$ cat src/rtl/numarator_ctr.sv
// Modulo-MODULUS counter with a one-cycle wrap carry for chaining timer stages.
// Optional down-counting (input numara_jos) is enabled by defining NUMARATOR_DOWN_EN.
module numarator_ctr #(
    parameter int WIDTH   = 6,
    parameter int MODULUS = 60
) (
    input  logic             clk_out_led,
    input  logic             reset,
    input  logic             pauza,
`ifdef NUMARATOR_DOWN_EN
    input  logic             numara_jos,
`endif
    output logic [WIDTH-1:0] valoarea_bin,
    output logic             carry_out
);

    // MODULUS may equal 2**WIDTH, so only MODULUS-1 is guaranteed to fit in WIDTH bits.
    localparam logic [WIDTH-1:0] TERMINAL = WIDTH'(MODULUS - 1);

    logic [WIDTH-1:0] count_q, count_d;
    logic             carry_q, carry_d;
    logic             count_down;

`ifdef NUMARATOR_DOWN_EN
    assign count_down = numara_jos;
`else
    assign count_down = 1'b0;
`endif

    // NOTE: defaults at the top of always_comb keep every path assigned, so no latch is inferred.
    always_comb begin
        count_d = count_q;
        carry_d = 1'b0;
        if (!pauza) begin
            if (count_q > TERMINAL) begin
                count_d = '0;
            end else if (count_down) begin
                if (count_q == '0) begin
                    count_d = TERMINAL;
                    carry_d = 1'b1;
                end else begin
                    count_d = count_q - WIDTH'(1);
                end
            end else begin
                if (count_q == TERMINAL) begin
                    count_d = '0;
                    carry_d = 1'b1;
                end else begin
                    count_d = count_q + WIDTH'(1);
                end
            end
        end
    end

    // NOTE: state flops use non-blocking assignments so every register samples pre-edge values.
    always_ff @(posedge clk_out_led or posedge reset) begin
        if (reset) begin
            count_q <= '0;
            carry_q <= 1'b0;
        end else begin
            count_q <= count_d;
            carry_q <= carry_d;
        end
    end

    assign valoarea_bin = count_q;
    assign carry_out    = carry_q;

endmodule

$ cat config.mk
export PLATFORM = asap7
export DESIGN_NAME = numarator_ctr
export DESIGN_NICKNAME = d
export VERILOG_FILES = /design/src/rtl/numarator_ctr.sv
export SDC_FILE = /design/constraint.sdc
export NUM_CORES = 1
export LEC_CHECK = 0
export ABC_AREA = 0
export BUFFER_PORTS_ARGS = -buffer_cell BUFx2_ASAP7_75t_R
export CAP_MARGIN = 20
export CORE_AREA = 1 1 5.1 5.3
export CORNER = TC
export CTS_CLUSTER_DIAMETER = 30
export CTS_CLUSTER_SIZE = 10
export DETAILED_ROUTE_END_ITERATION = 16
export DIE_AREA = 0 0 6.1 6.3
export PLACE_DENSITY = 0.51
export SLEW_MARGIN = 5
export SYNTH_ARGS = -nofsm -noshare
export SYNTH_HDL_FRONTEND = slang
export SYNTH_SLANG_ARGS = --single-unit
$ cat constraint.sdc
# times in ps, capacitances in fF
create_clock -name clk_out_led -period 480 [get_ports clk_out_led]
set_input_delay 96 -clock clk_out_led [delete_from_list [all_inputs] [get_ports clk_out_led]]
set_output_delay 96 -clock clk_out_led [all_outputs]
set_load 2 [all_outputs]
==> results.md, run 1 <==
Timing:
- The number of hold violations in the final report came to 0.
- After routing, the total negative slack on setup checks comes to 0 ps.
- The time the final worst path needs with I/O delays and setup is 262.3 ps.
- The ratio of final minimum period to clock period is 54.64%.
- Setup violations remaining at the end of the flow were counted as 0.
- At the pin with the least slew margin, the transition time is 60.85 ps.
- The relative slew slack is 80.98%.
- The number of slew-limit violations in the final report was 0.
- Derived from the worst setup path, the maximum achievable clock frequency is 3813 MHz.
- After layout, the worst setup slack is 217.7 ps.
- Across the routed clock network, the largest skew measured is 2.191 ps.
- Setup repair after global routing left no endpoint under its margin.

Routing:
- The routed design has 84 um of wire.
- The detailed router put a total of 36 um of wire on M2.
- The remaining number of nets flagged by the antenna check after routing is 0.
- After detailed routing, the average wire length per cell comes to 0.9882 um.
- The total length of routed M4 wires is 7 um.
- The first-pass iteration count of the detailed router is 1.
- After detailed routing, the number of remaining DRC violations is 0.
- The number of DRC markers after the initial detailed-route iteration is 0.
- The detailed-routed wire length on M3 is 35 um.
- The routed layout has 361 vias.
- The per-cell via count in the routed design is 4.247.

Critical path:
- The delay of the slowest cell on the worst path is 81 ps.
- STA classifies the critical path endpoint as an output pin.
- The data required time of the worst path is 384 ps.
- The signal on the critical path passes through INVx1 > BUFx2.
- The worst path arrival time is 166 ps.
- The count of buffering cells on the critical path with inverters included is 2.
- The largest individual stage delay along the critical path comes from the cell DFFASRHQNx1_ASAP7_75t_R.
- STA classifies the critical path startpoint as a register.
- The critical-path maximum fanout is 7.
- The critical path class is register to output pin.
- The cell family contributing the most delay on the critical path is flip-flops.

Floorplan:
- The area of the die is 38.43 sq um.
- In this run the horizontal extent of the chip is 6.100 um.
- The top-level I/O count is 10.
- The y dimension of the die is 6.300 um.
- Once the floorplan was initialized, standard cells occupied 31.38% of the core.
- In this run the standard cell core region covers 16.40 sq um.
- In this run the core area contains 15 standard-cell rows.

Yosys:
- The netlist uses 17 different library cells.
- The total standard cell area after synthesis is 5.147 sq um.
- Sequential cells were found to cover 51.56% of the synthesized design area.
- For this run, the number of Yosys warnings is 1.
- The average size of a mapped cell is 0.1430 sq um.
- The register bit count reported by yosys is 7.
- Counting every instance in the synthesized netlist gives 36.

Pwr:
- Power spread over the standard cell area amounts to 13,160 mW/mm^2.
- Across the VDD grid, the largest voltage drop is 0.002407 V.
- The total leakage power is 0.004070 uW.

Finish:
- The most common library cell in the layout ignoring fill and taps is BUFx2_ASAP7_75t_R.
- The proportion of layout cells with a drive suffix above 1 is 34.55%.
- Relative to the synthesized area, the layout overhead comes to 40.50%.
- The number of antenna diodes is 0.
- The count of fill cells added during filler insertion is 96.
- The library cells used most frequently in the layout, excluding fill and tap cells, are BUFx2_ASAP7_75t_R (13), INVx1_ASAP7_75t_R (9), DFFASRHQNx1_ASAP7_75t_R (7), TIEHIx1_ASAP7_75t_R (7).
- The area occupied by multi-input gates is 2.056 sq um.
- In the final layout, flip-flops and latches occupy 2.654 sq um.
- The final layout net count is 59.

Clock tree:
- After clock tree synthesis, the clock-pin slew on the worst setup and hold paths is 15 ps.
- The number of gates resized after CTS was 0.
- The number of hold buffers added after CTS is 0.
- The total number of clock tree sinks is 7.
- The clock tree buffer depth is 2.
- The number of buffers created by CTS is 3.
- The maximum level of the CTS H-tree is 1.
- The root cell of the clock tree is BUFx2_ASAP7_75t_R.
- The number of post-CTS setup repair buffers is 0.
- TritonCTS built the clock tree.
- The clock network latency to the later pin of the worst-skew pair is 37 ps.

Min path:
- The kind of path behind the tightest hold check is input port to async pin.

Placement:
- The quantity of I/O buffers inserted on ports is 9.
- Routability-driven placement finished with a final weighted congestion of 0.4580.
- The minimum setup slack after placement is 245.6 ps.
- The placed wire-length estimate is 65 um.

Global route:
- The total grt overflow is 0.
- In the global route stage, overall resource usage came out at 3.220%.
- The number of global-route vias before repair was 336.
- The first-pass GRT wire length is 149 um.
- The pin count of the biggest net entering global routing is 8.

Outcome:
- The flow ran to the end, and the final reports show no timing, DRC or antenna violations.

Run:
- The max-capacitance violation count is 0.
-- metrics by stage --
stage	total power (uW)	area [sq um]	hold slack [ps]	std cells	util, %
after global placement	81.43	6.940	80.52	81	42.31
after floorplan	69.38	5.409	74.50	42	-
after global routing	99.22	7.232	69.85	85	44.09
after CTS	95.82	7.232	68.82	85	44.09
final	95.14	7.232	67.87	85	44.09
after detailed placement	81.17	6.940	80.20	81	42.31
-- cells by family (layout without fill, tap and decap cells) --
group	Yosys count	after routing	synth area share, %
xor+xnor	2	2	6.516
simple gates	12	12	23.23
compound gates	5	5	10.20
buf+inv	9	22	7.649
flops	7	7	51.56
other cells	1	7	0.8499
-- final timing paths --
check	start	endpoint	slack, ps	cells past startpoint
setup / recovery	valoarea_bin[2]	valoarea_bin[2]	218	2
hold / removal	reset	valoarea_bin[1]	68	2
setup reg to reg	valoarea_bin[2]	valoarea_bin[4]	272	3
hold reg to reg	valoarea_bin[5]	carry_out	80	2
max in group asynchronous	reset	valoarea_bin[4]	396	2
min in group clk_out_led	valoarea_bin[5]	carry_out	80	2
-- sequential cells by signal, indices dropped and copies added, names as in the netlist --
| register | count |
|---|---|
| valoarea_bin | 6 |
| carry_out | 1 |
-- report_power, final --
| part | switching [uW] | internal, uW | total [uW] |
|---|---|---|---|
| clock network | 6.45 | 8.38 | 14.8 |
| registers | 11.8 | 27.7 | 39.5 |
| logic | 17.3 | 23.5 | 40.8 |
-- cell usage after synthesis --
cell	n	share of area [%]
AND2x4_ASAP7_75t_R	1	2.8
AND3x1_ASAP7_75t_R	2	3.4
DFFASRHQNx1_ASAP7_75t_R	7	52
NOR2x1_ASAP7_75t_R	1	1.7
OR3x1_ASAP7_75t_R	1	1.7
TIEHIx1_ASAP7_75t_R	1	0.85
OR5x1_ASAP7_75t_R	2	4.5
OR4x1_ASAP7_75t_R	2	4.0
OA211x2_ASAP7_75t_R	1	2.3
INVx1_ASAP7_75t_R	9	7.6
XOR2x2_ASAP7_75t_R	1	3.1
OR2x2_ASAP7_75t_R	1	1.7
NAND2x1_ASAP7_75t_R	2	3.4
AO21x1_ASAP7_75t_R	1	1.7
OA21x2_ASAP7_75t_R	2	4.0
OAI21x1_ASAP7_75t_R	1	2.3
XNOR2x1_ASAP7_75t_R	1	3.4
-- area by class of cell --
type | instances | share of cell area [%]
clock buffer | 4 | 4.032
inverter | 9 | 5.444
multi-input combinational | 19 | 28.43
sequential | 7 | 36.69
tap | 30 | 12.10
tie | 7 | 4.234
timing repair buffer | 9 | 9.073
-- per-layer routing --
metal,share of wire [%],track usage [%],vias up
M6,0,0,0
M7,0,0,-
M4,8.3,1.147,6
M2,43,7.884,189
M1,-,-,145
M5,4.8,2.612,0
M3,42,4.638,21
(Power assumes the default switching activity.)
==> run 2: changes to the inputs <==
ABC_AREA = 1   (was 0)
PLACE_DENSITY = 0.66   (was 0.51)
clock period = 240 ps   (was 480 ps; I/O delays follow)
==> run 2 against run 1 <==
Critical path depth is the same; worst setup slack lost 200 ps; largest cell class is now multi-input combinational cells; final area grew 22%; clock-buffer cell count is the same; synthesized cell count grew 36%; largest power group unchanged; wire length grew 11%; first-iteration DRC count grew 8; highest routed layer unchanged.
==> results.md, run 2 <==
Pwr:
- The worst vdd rail ir drop is 0.005915 V (+150%).
- The power per unit of standard cell area is 27,390 mW/mm^2 (+110%).
- The cell internal power dissipation is 129.7 uW (+120%).
- The fraction of power consumed by the clock network is 11.8% (-3.8 points).
- The total leakage power came to 0.005425 uW (+33%).
- The net switching component of the power is 112.6 uW (+220%).
- The fraction of power consumed by sequential logic is 37.2% (-4.3 points).
- The switching power as a share of total power is 46.47% (+9.1 points).
- The fraction of power consumed by combinational cells was 50.9% (+8.0 points).

Yosys:
- The gate count after technology mapping was 49 (+36%).
- The portion of the post-synthesis area used by sequential elements is 37.60% (-14 points).
- DFFASRHQNx1_ASAP7_75t_R is the most common cell in the netlist.
- The number of warnings issued by yosys came to 1 (unchanged).
- By count the netlist is led by DFFASRHQNx1_ASAP7_75t_R (7), INVx1_ASAP7_75t_R (6), NOR2x2_ASAP7_75t_R (6), NAND2x1_ASAP7_75t_R (5).
- The share of async-settable or async-resettable flops after synthesis came to 100.0% (unchanged).
- The average size of a mapped cell came to 0.1440 sq um (+0.73%).
- Yosys attributes the largest share of cell area to DFFASRHQNx1_ASAP7_75t_R (38%), NOR2x2_ASAP7_75t_R (12%), NAND2x1_ASAP7_75t_R (6.2%).
- The dominant register cell in the synthesized netlist is DFFASRHQNx1_ASAP7_75t_R.
- The total standard cell area after synthesis was 7.057 sq um (+37%).
- The register bit count reported by yosys is 7 (unchanged).
- The largest total area in the synthesized netlist belongs to DFFASRHQNx1_ASAP7_75t_R.
- The area share of the largest cell type after synthesis came to 37.60% (-14 points).
- The number of distinct library cell variants in the gate-level netlist after synthesis is 19 (+2).

Critical path:
- The critical-path maximum fanout is 6 (-1).
- The data required time of the worst path is 192 ps (-192 ps).
- The setup path with the least slack is of type register to output pin.
- STA classifies the critical path endpoint as an output pin.
- The startpoint type of the worst setup path is a register.
- The worst path arrival time was 171 ps (+4 ps).

Routing:
- The number of vias in the routed layout is 423 (+17%).
- The per-cell via count in the routed design is 4.406 (+3.7%).
- The M2 wire length was 30 um (-17%).
- The first-pass iteration count of the detailed router is 2 (+1).
- The total length of routed M4 wires was 12 um (+71%).
- The total length of routed wires is 93 um (+11%).
- The remaining number of nets flagged by the antenna check after routing is 0 (unchanged).
- The average routed wire per standard cell is 0.9688 um (-2.0%).
- The number of DRC markers after the initial detailed-route iteration is 8 (+8).
- The number of remaining DRC errors is 0 (unchanged).
- The detailed-routed wire length on M3 is 48 um (+37%).

Finish:
- The number of antenna diodes was 0 (unchanged).
- The cell area after layout was 8.850 sq um (+22%).
- The final layout net count is 70 (+19%).
- In the layout the commonest cells are BUFx2_ASAP7_75t_R (13), DFFASRHQNx1_ASAP7_75t_R (7), TIEHIx1_ASAP7_75t_R (7).
- The proportion of layout cells with a drive suffix above 1 is 48.48% (+14 points).
- The area overhead of the layout relative to synthesis is 25.41%.
- The number of flip-flops in the largest register is 6 (unchanged).
- Leaving out fill and tap cells, the most frequent cell in the layout is BUFx2_ASAP7_75t_R.

Outcome:
- The flow ran to the end, and the final reports show no timing, DRC or antenna violations.

Floorplan:
- The y dimension of the die was 6.300 um (unchanged).
- The top-level I/O count was 10 (unchanged).
- The initial core utilization came to 43.03% (+12 points).
- The die span in x is 6.100 um (unchanged).
- The placement row count is 15 (unchanged).
- The core outline area came to 16.40 sq um (unchanged).
- The area of the die was 38.43 sq um (unchanged).

Clock tree:
- The total number of clock tree sinks is 7 (unchanged).
- The number of hold buffers added after CTS is 0 (unchanged).
- The clock tree buffer depth is 2 (unchanged).
- The maximum level of the CTS H-tree is 1 (unchanged).
- The number of post-CTS setup repair buffers was 0 (unchanged).
- The clock-pin slew reported for the worst setup and hold paths after clock tree synthesis was 14 ps (about the same).
- The tree is rooted in a BUFx2_ASAP7_75t_R.
- The count of instances resized after the clock tree is built is 0 (unchanged).
- TritonCTS built the clock tree.
- The clock network latency to the later pin of the worst-skew pair came to 37 ps (about the same).
- The number of buffers created by CTS came to 3 (unchanged).

Timing:
- The setup slack of the critical path after layout is 21.50 ps (-196.3 ps).
- The ratio of final minimum period to clock period is 91.04%.
- The slew of the pin with the lowest slew margin came to 76.74 ps (+15.89 ps).
- Based on the critical path, the design can be clocked at up to 4577 MHz.
- The number of slew-limit violations in the final report is 0 (unchanged).
- The worst setup skew after layout is 2.120 ps (-0.07036 ps).
- The number of hold violations in the final report is 0 (unchanged).
- The number of setup violations in the final report is 0 (unchanged).
- Subtracting the final worst setup slack from the clock period gives 218.5 ps.
- Setup repair after global routing left no endpoint under its margin.
- The total negative slack for setup checks came to 0 ps (unchanged).
- The relative slew slack is 76.02% (-5.0 points).

Min path:
- The kind of path behind the tightest hold check is input port to async pin.

Global route:
- The first-pass GRT wire length is 170 um (+14%).
- The total grt overflow is 0 (unchanged).
- The pin count of the biggest net entering global routing was 8 (unchanged).
- The overall track demand over capacity in global routing came to 3.686% (+0.47 points).
- The number of global-route vias before repair is 428 (+27%).

Placement:
- The minimum setup slack after placement is 35.51 ps (-210.1 ps).
- The last weighted congestion value of the routability-driven placer is 0.4798 (+4.8%).
- The instance area after placement is 8.558 sq um (+23%).
- The quantity of I/O buffers inserted on ports is 9 (unchanged).
- The placed wire-length estimate is 79 um (+22%).

Run:
- The max-capacitance violation count is 0 (unchanged).
run 2: changes by cell type after synthesis, moves of 2 or more:
cell                 before  now
OR5x1_ASAP7_75t_R         2    0
NAND2x2_ASAP7_75t_R       0    3
BUFx6f_ASAP7_75t_R        0    2
INVx2_ASAP7_75t_R         0    3
INVx1_ASAP7_75t_R         9    6
OR4x1_ASAP7_75t_R         2    0
NOR2x2_ASAP7_75t_R        0    6
NAND2x1_ASAP7_75t_R       2    5
run 2: cell type report:
type,instances,area [sq um]
tap,30,0.8748
timing repair buffer,9,0.6561
sequential,7,2.654
fill,104,7.552
tie,7,0.3062
inverter,10,0.5249
multi-input combinational,29,3.543
clock buffer,4,0.2916
run 2: power groups by stage:
stage | registers (uW) | clock network (uW) | logic [uW]
detailed placement | 91.6 | 0 | 125
global route | 92.4 | 30.4 | 130
CTS | 90.9 | 29.2 | 125
finish | 90.3 | 28.7 | 123
floorplan | 77.8 | 0 | 125
global placement | 91.3 | 0 | 124
run 2: cell families after synthesis:
| family | share of synthesized area [%] |
|---|---|
| xor gates and xnor gates | 2.273 |
| buffers and inverters | 11.57 |
| other | 0.6198 |
| AOI/OAI and AO/OA | 9.298 |
| and+or+nand+nor | 38.64 |
| DFF | 37.60 |
run 2: worst paths after layout:
path                            startpoint         endpoint  slack (ps)  cells past startpoint
min                                  reset  valoarea_bin[3]          21                      2
min in group clk_out_led             pauza        carry_out          56                      3
max                        valoarea_bin[2]  valoarea_bin[2]          21                      2
max reg2reg                valoarea_bin[0]  valoarea_bin[3]          35                      5
min reg2reg                valoarea_bin[5]  valoarea_bin[5]          68                      1
max in group asynchronous            reset  valoarea_bin[4]         203                      2
run 2: critical path, cell delays in order, from the launching register on:
cell,delay [ps]
DFFASRHQNx1_ASAP7_75t_R,88
INVx4_ASAP7_75t_R,20
BUFx2_ASAP7_75t_R,25
run 2: metrics by stage:
stage | util (%) | hold slack (ps) | std cells | total power (uW)
2_1_floorplan | - | 41.58 | 55 | 203.1
6_report | 53.96 | 21.42 | 96 | 242.4
4_1_cts | 53.96 | 20.36 | 96 | 245.2
3_5_place_dp | 52.18 | 62.37 | 92 | 216.4
3_3_place_gp | 52.18 | 62.27 | 92 | 214.9
5_1_grt | 53.96 | 22.39 | 96 | 253.1
run 2: metal layers:
layer	GRT usage [%]	share of wire, %	up-vias
M7	0	0	-
M6	0	0	0
M4	2.867	13	7
M3	7.079	52	23
M5	1.415	2.2	0
M1	-	-	171
M2	6.875	32	222
==> run 3: changes to the inputs <==
==> constraint.sdc (replaced) <==
# times in ps, capacitances in fF
create_clock -name clk_out_led -period 240 [get_ports clk_out_led]
set_input_delay 24 -clock clk_out_led [delete_from_list [all_inputs] [get_ports clk_out_led]]
set_output_delay 24 -clock clk_out_led [all_outputs]
set_load 2 [all_outputs]
==> run 3 against run 2 <==
Register-to-register slack about the same; clock-buffer cell count is the same; power rose by 0.12%; sequential share of layout area down 0.24 points; critical path depth increased by 3; critical endpoint is now valoarea_bin[3]; largest cell class unchanged.
==> results.md, run 3 (synthesis gave the netlist of run 2 again) <==
Timing:
- The number of setup violations in the final report is 0 (unchanged).
- The number of hold violations in the final report is 0 (unchanged).
- Setup repair after global routing left no endpoint under its margin.
- The number of slew-limit violations in the final report is 0 (unchanged).
- The time the final worst path needs with I/O delays and setup is 205.0 ps (-13.55 ps).
- The worst setup skew after layout was 2.126 ps (+0.006130 ps).
- The smallest hold slack is 14.42 ps (-7.006 ps).
- The relative slew slack is 76.04% (about the same).
- The total negative slack for setup checks was 0 ps (unchanged).
- The maximum achievable frequency was 4879 MHz (+6.6%).
- The slew of the pin with the lowest slew margin is 76.68 ps (-0.05226 ps).
- The setup slack of the critical path after layout is 35.05 ps (+13.55 ps).
- The ratio of final minimum period to clock period is 85.40% (-5.6 points).

Placement:
- The last weighted congestion value of the routability-driven placer was 0.4798 (unchanged).
- The quantity of I/O buffers inserted on ports is 9 (unchanged).
- The placed wire-length estimate is 79 um (unchanged).
- The minimum setup slack after placement is 35.51 ps (unchanged).

Global route:
- The pin count of the biggest net entering global routing is 8 (unchanged).
- The total grt overflow is 0 (unchanged).
- The first-pass GRT wire length is 172 um (+1.2%).
- The overall track demand over capacity in global routing was 3.724% (+0.039 points).
- The number of global-route vias before repair came to 434 (+1.4%).

Clock tree:
- The count of instances resized after the clock tree is built came to 0 (unchanged).
- The maximum level of the CTS H-tree is 1 (unchanged).
- The clock-pin slew reported for the worst setup and hold paths after clock tree synthesis is 14 ps (about the same).
- TritonCTS built the clock tree.
- The total number of clock tree sinks is 7 (unchanged).
- The clock network latency to the later pin of the worst-skew pair came to 37 ps (about the same).
- The root cell of the clock tree is BUFx2_ASAP7_75t_R.
- The clock tree buffer depth is 2 (unchanged).
- The number of buffers created by CTS is 3 (unchanged).

Critical path:
- For this design, the slowest cell found on the critical path is DFFASRHQNx1_ASAP7_75t_R.
- The critical-path maximum fanout is 6 (unchanged).
- The worst-case reg-to-reg path depth came to 5 (unchanged).
- The startpoint type of the worst setup path is a register.
- In this run the worst setup path begins at valoarea_bin[0].
- The startpoint identified for the worst register-to-register timing path is valoarea_bin[0].
- The setup path with the least slack is of type register to register.
- The critical path goes through NOR2x2 > NAND2x2 > NOR2x2 > NOR2x1 > AND2x4.
- The worst path arrival time is 225 ps (+54 ps).
- STA classifies the critical path endpoint as a register.
- The delay of the slowest cell on the worst path was 87 ps (about the same).
- The data required time of the worst path came to 260 ps (+68 ps).
- The critical path's most frequent cell is NOR2x2_ASAP7_75t_R.

Finish:
- The final layout net count is 71 (+1.4%).
- In the layout the commonest cells are BUFx2_ASAP7_75t_R (14), DFFASRHQNx1_ASAP7_75t_R (7), TIEHIx1_ASAP7_75t_R (7).
- The library cell used most frequently in the layout, excluding fill and tap cells, is BUFx2_ASAP7_75t_R.
- From synthesis to final layout, the design area changed by 26.44%.
- The area occupied by multi-input gates is 3.543 sq um (unchanged).
- The number of flip-flops in the largest register came to 6 (unchanged).
- The number of antenna diodes is 0 (unchanged).
- The register area is 2.654 sq um (unchanged).
- The proportion of layout cells with a drive suffix above 1 is 49.25% (+0.77 points).
- The count of fill cells added during filler insertion is 106 (+1.9%).
- The utilization after layout is 54.40% (+0.44 points).

Outcome:
- The flow ran to the end, and the final reports show no timing, DRC or antenna violations.

Min path:
- The kind of path behind the tightest hold check is input port to async pin.

Floorplan:
- The placement row count is 15 (unchanged).
- The initial core utilization is 43.03% (unchanged).
- The area of the die is 38.43 sq um (unchanged).
- The top-level I/O count was 10 (unchanged).
- The die span in x came to 6.100 um (unchanged).
- The core outline area is 16.40 sq um (unchanged).
- The y dimension of the die is 6.300 um (unchanged).

Pwr:
- The worst vdd rail ir drop is 0.005911 V (about the same).
- The power per unit of standard cell area came to 27,200 mW/mm^2 (-0.70%).
- The fraction of power consumed by sequential logic is 37.2% (about the same).
- The fraction of power consumed by the clock network is 11.8% (about the same).
- The fraction of power consumed by combinational cells was 51.0% (about the same).
- The switching power as a share of total power is 46.45% (about the same).
- The total leakage power is 0.005494 uW (+1.3%).
- The net switching component of the power was 112.7 uW (about the same).
- The cell internal power dissipation was 129.9 uW (+0.16%).

Routing:
- The remaining number of nets flagged by the antenna check after routing is 0 (unchanged).
- The number of remaining DRC errors is 0 (unchanged).
- The detailed-routed wire length on M3 is 48 um (unchanged).
- The average routed wire per standard cell is 0.9691 um (about the same).
- The first-pass iteration count of the detailed router came to 2 (unchanged).
- The total length of routed wires came to 94 um (+1.1%).
- The total length of routed M4 wires is 12 um (unchanged).
- The number of DRC markers after the initial detailed-route iteration was 8 (unchanged).
- The number of vias in the routed layout is 428 (+1.2%).
- The per-cell via count in the routed design is 4.412 (+0.14%).
- The M2 wire length is 30 um (unchanged).

Run:
- The max-capacitance violation count came to 0 (unchanged).
## run 3: cell type report
type / instances / share of cell area [%]
Tap cell: 30 / 9.804
Multi-Input combinational cell: 29 / 39.71
Tie cell: 7 / 3.431
Timing Repair Buffer: 10 / 8.170
Clock buffer: 4 / 3.268
Sequential cell: 7 / 29.74
Inverter: 10 / 5.882
## run 3: worst paths after layout
kind                                   end  slack, ps
max reg2reg                valoarea_bin[3]         35
max in group asynchronous  valoarea_bin[4]        210
min reg2reg                valoarea_bin[5]         68
min                        valoarea_bin[3]         14
max                        valoarea_bin[3]         35
min in group clk_out_led         carry_out         32
## run 3: layer usage
layer / global-route usage (%) / vias up / share of wire (%)
M2: 6.875 / 223 / 32
M1: - / 173 / -
M4: 2.867 / 7 / 13
M3: 7.242 / 25 / 51
M6: 0 / 0 / 0
M5: 1.415 / 0 / 2.1
M7: 0 / - / 0
## run 3: per-stage QoR
step | cells | area, sq um | total power [uW]
2_1_floorplan | 55 | 7.319 | 203.1
3_3_place_gp | 92 | 8.558 | 214.9
4_1_cts | 97 | 8.923 | 245.5
3_5_place_dp | 92 | 8.558 | 216.4
6_report | 97 | 8.923 | 242.7
5_1_grt | 97 | 8.923 | 253.4
## run 3: repair_timing
action / in CTS / in global routing
hold buffers: 1 / 0
setup buffers: 0 / 0
endpoints found under the hold margin: 7 / 0
## run 3: critical path, delay by kind of cell, from the launching register on
kind	cells	cell delay (ps)
AND/OR/NAND/NOR	5	99
flip-flops	1	87
## run 3: power groups by stage
stage	Combinational, uW	Sequential [uW]	Clock [uW]
after floorplan	125	77.8	0
after global placement	124	91.3	0
after detailed placement	125	91.6	0
after CTS	125	90.9	29.2
after global routing	131	92.4	30.4
final	124	90.3	28.7
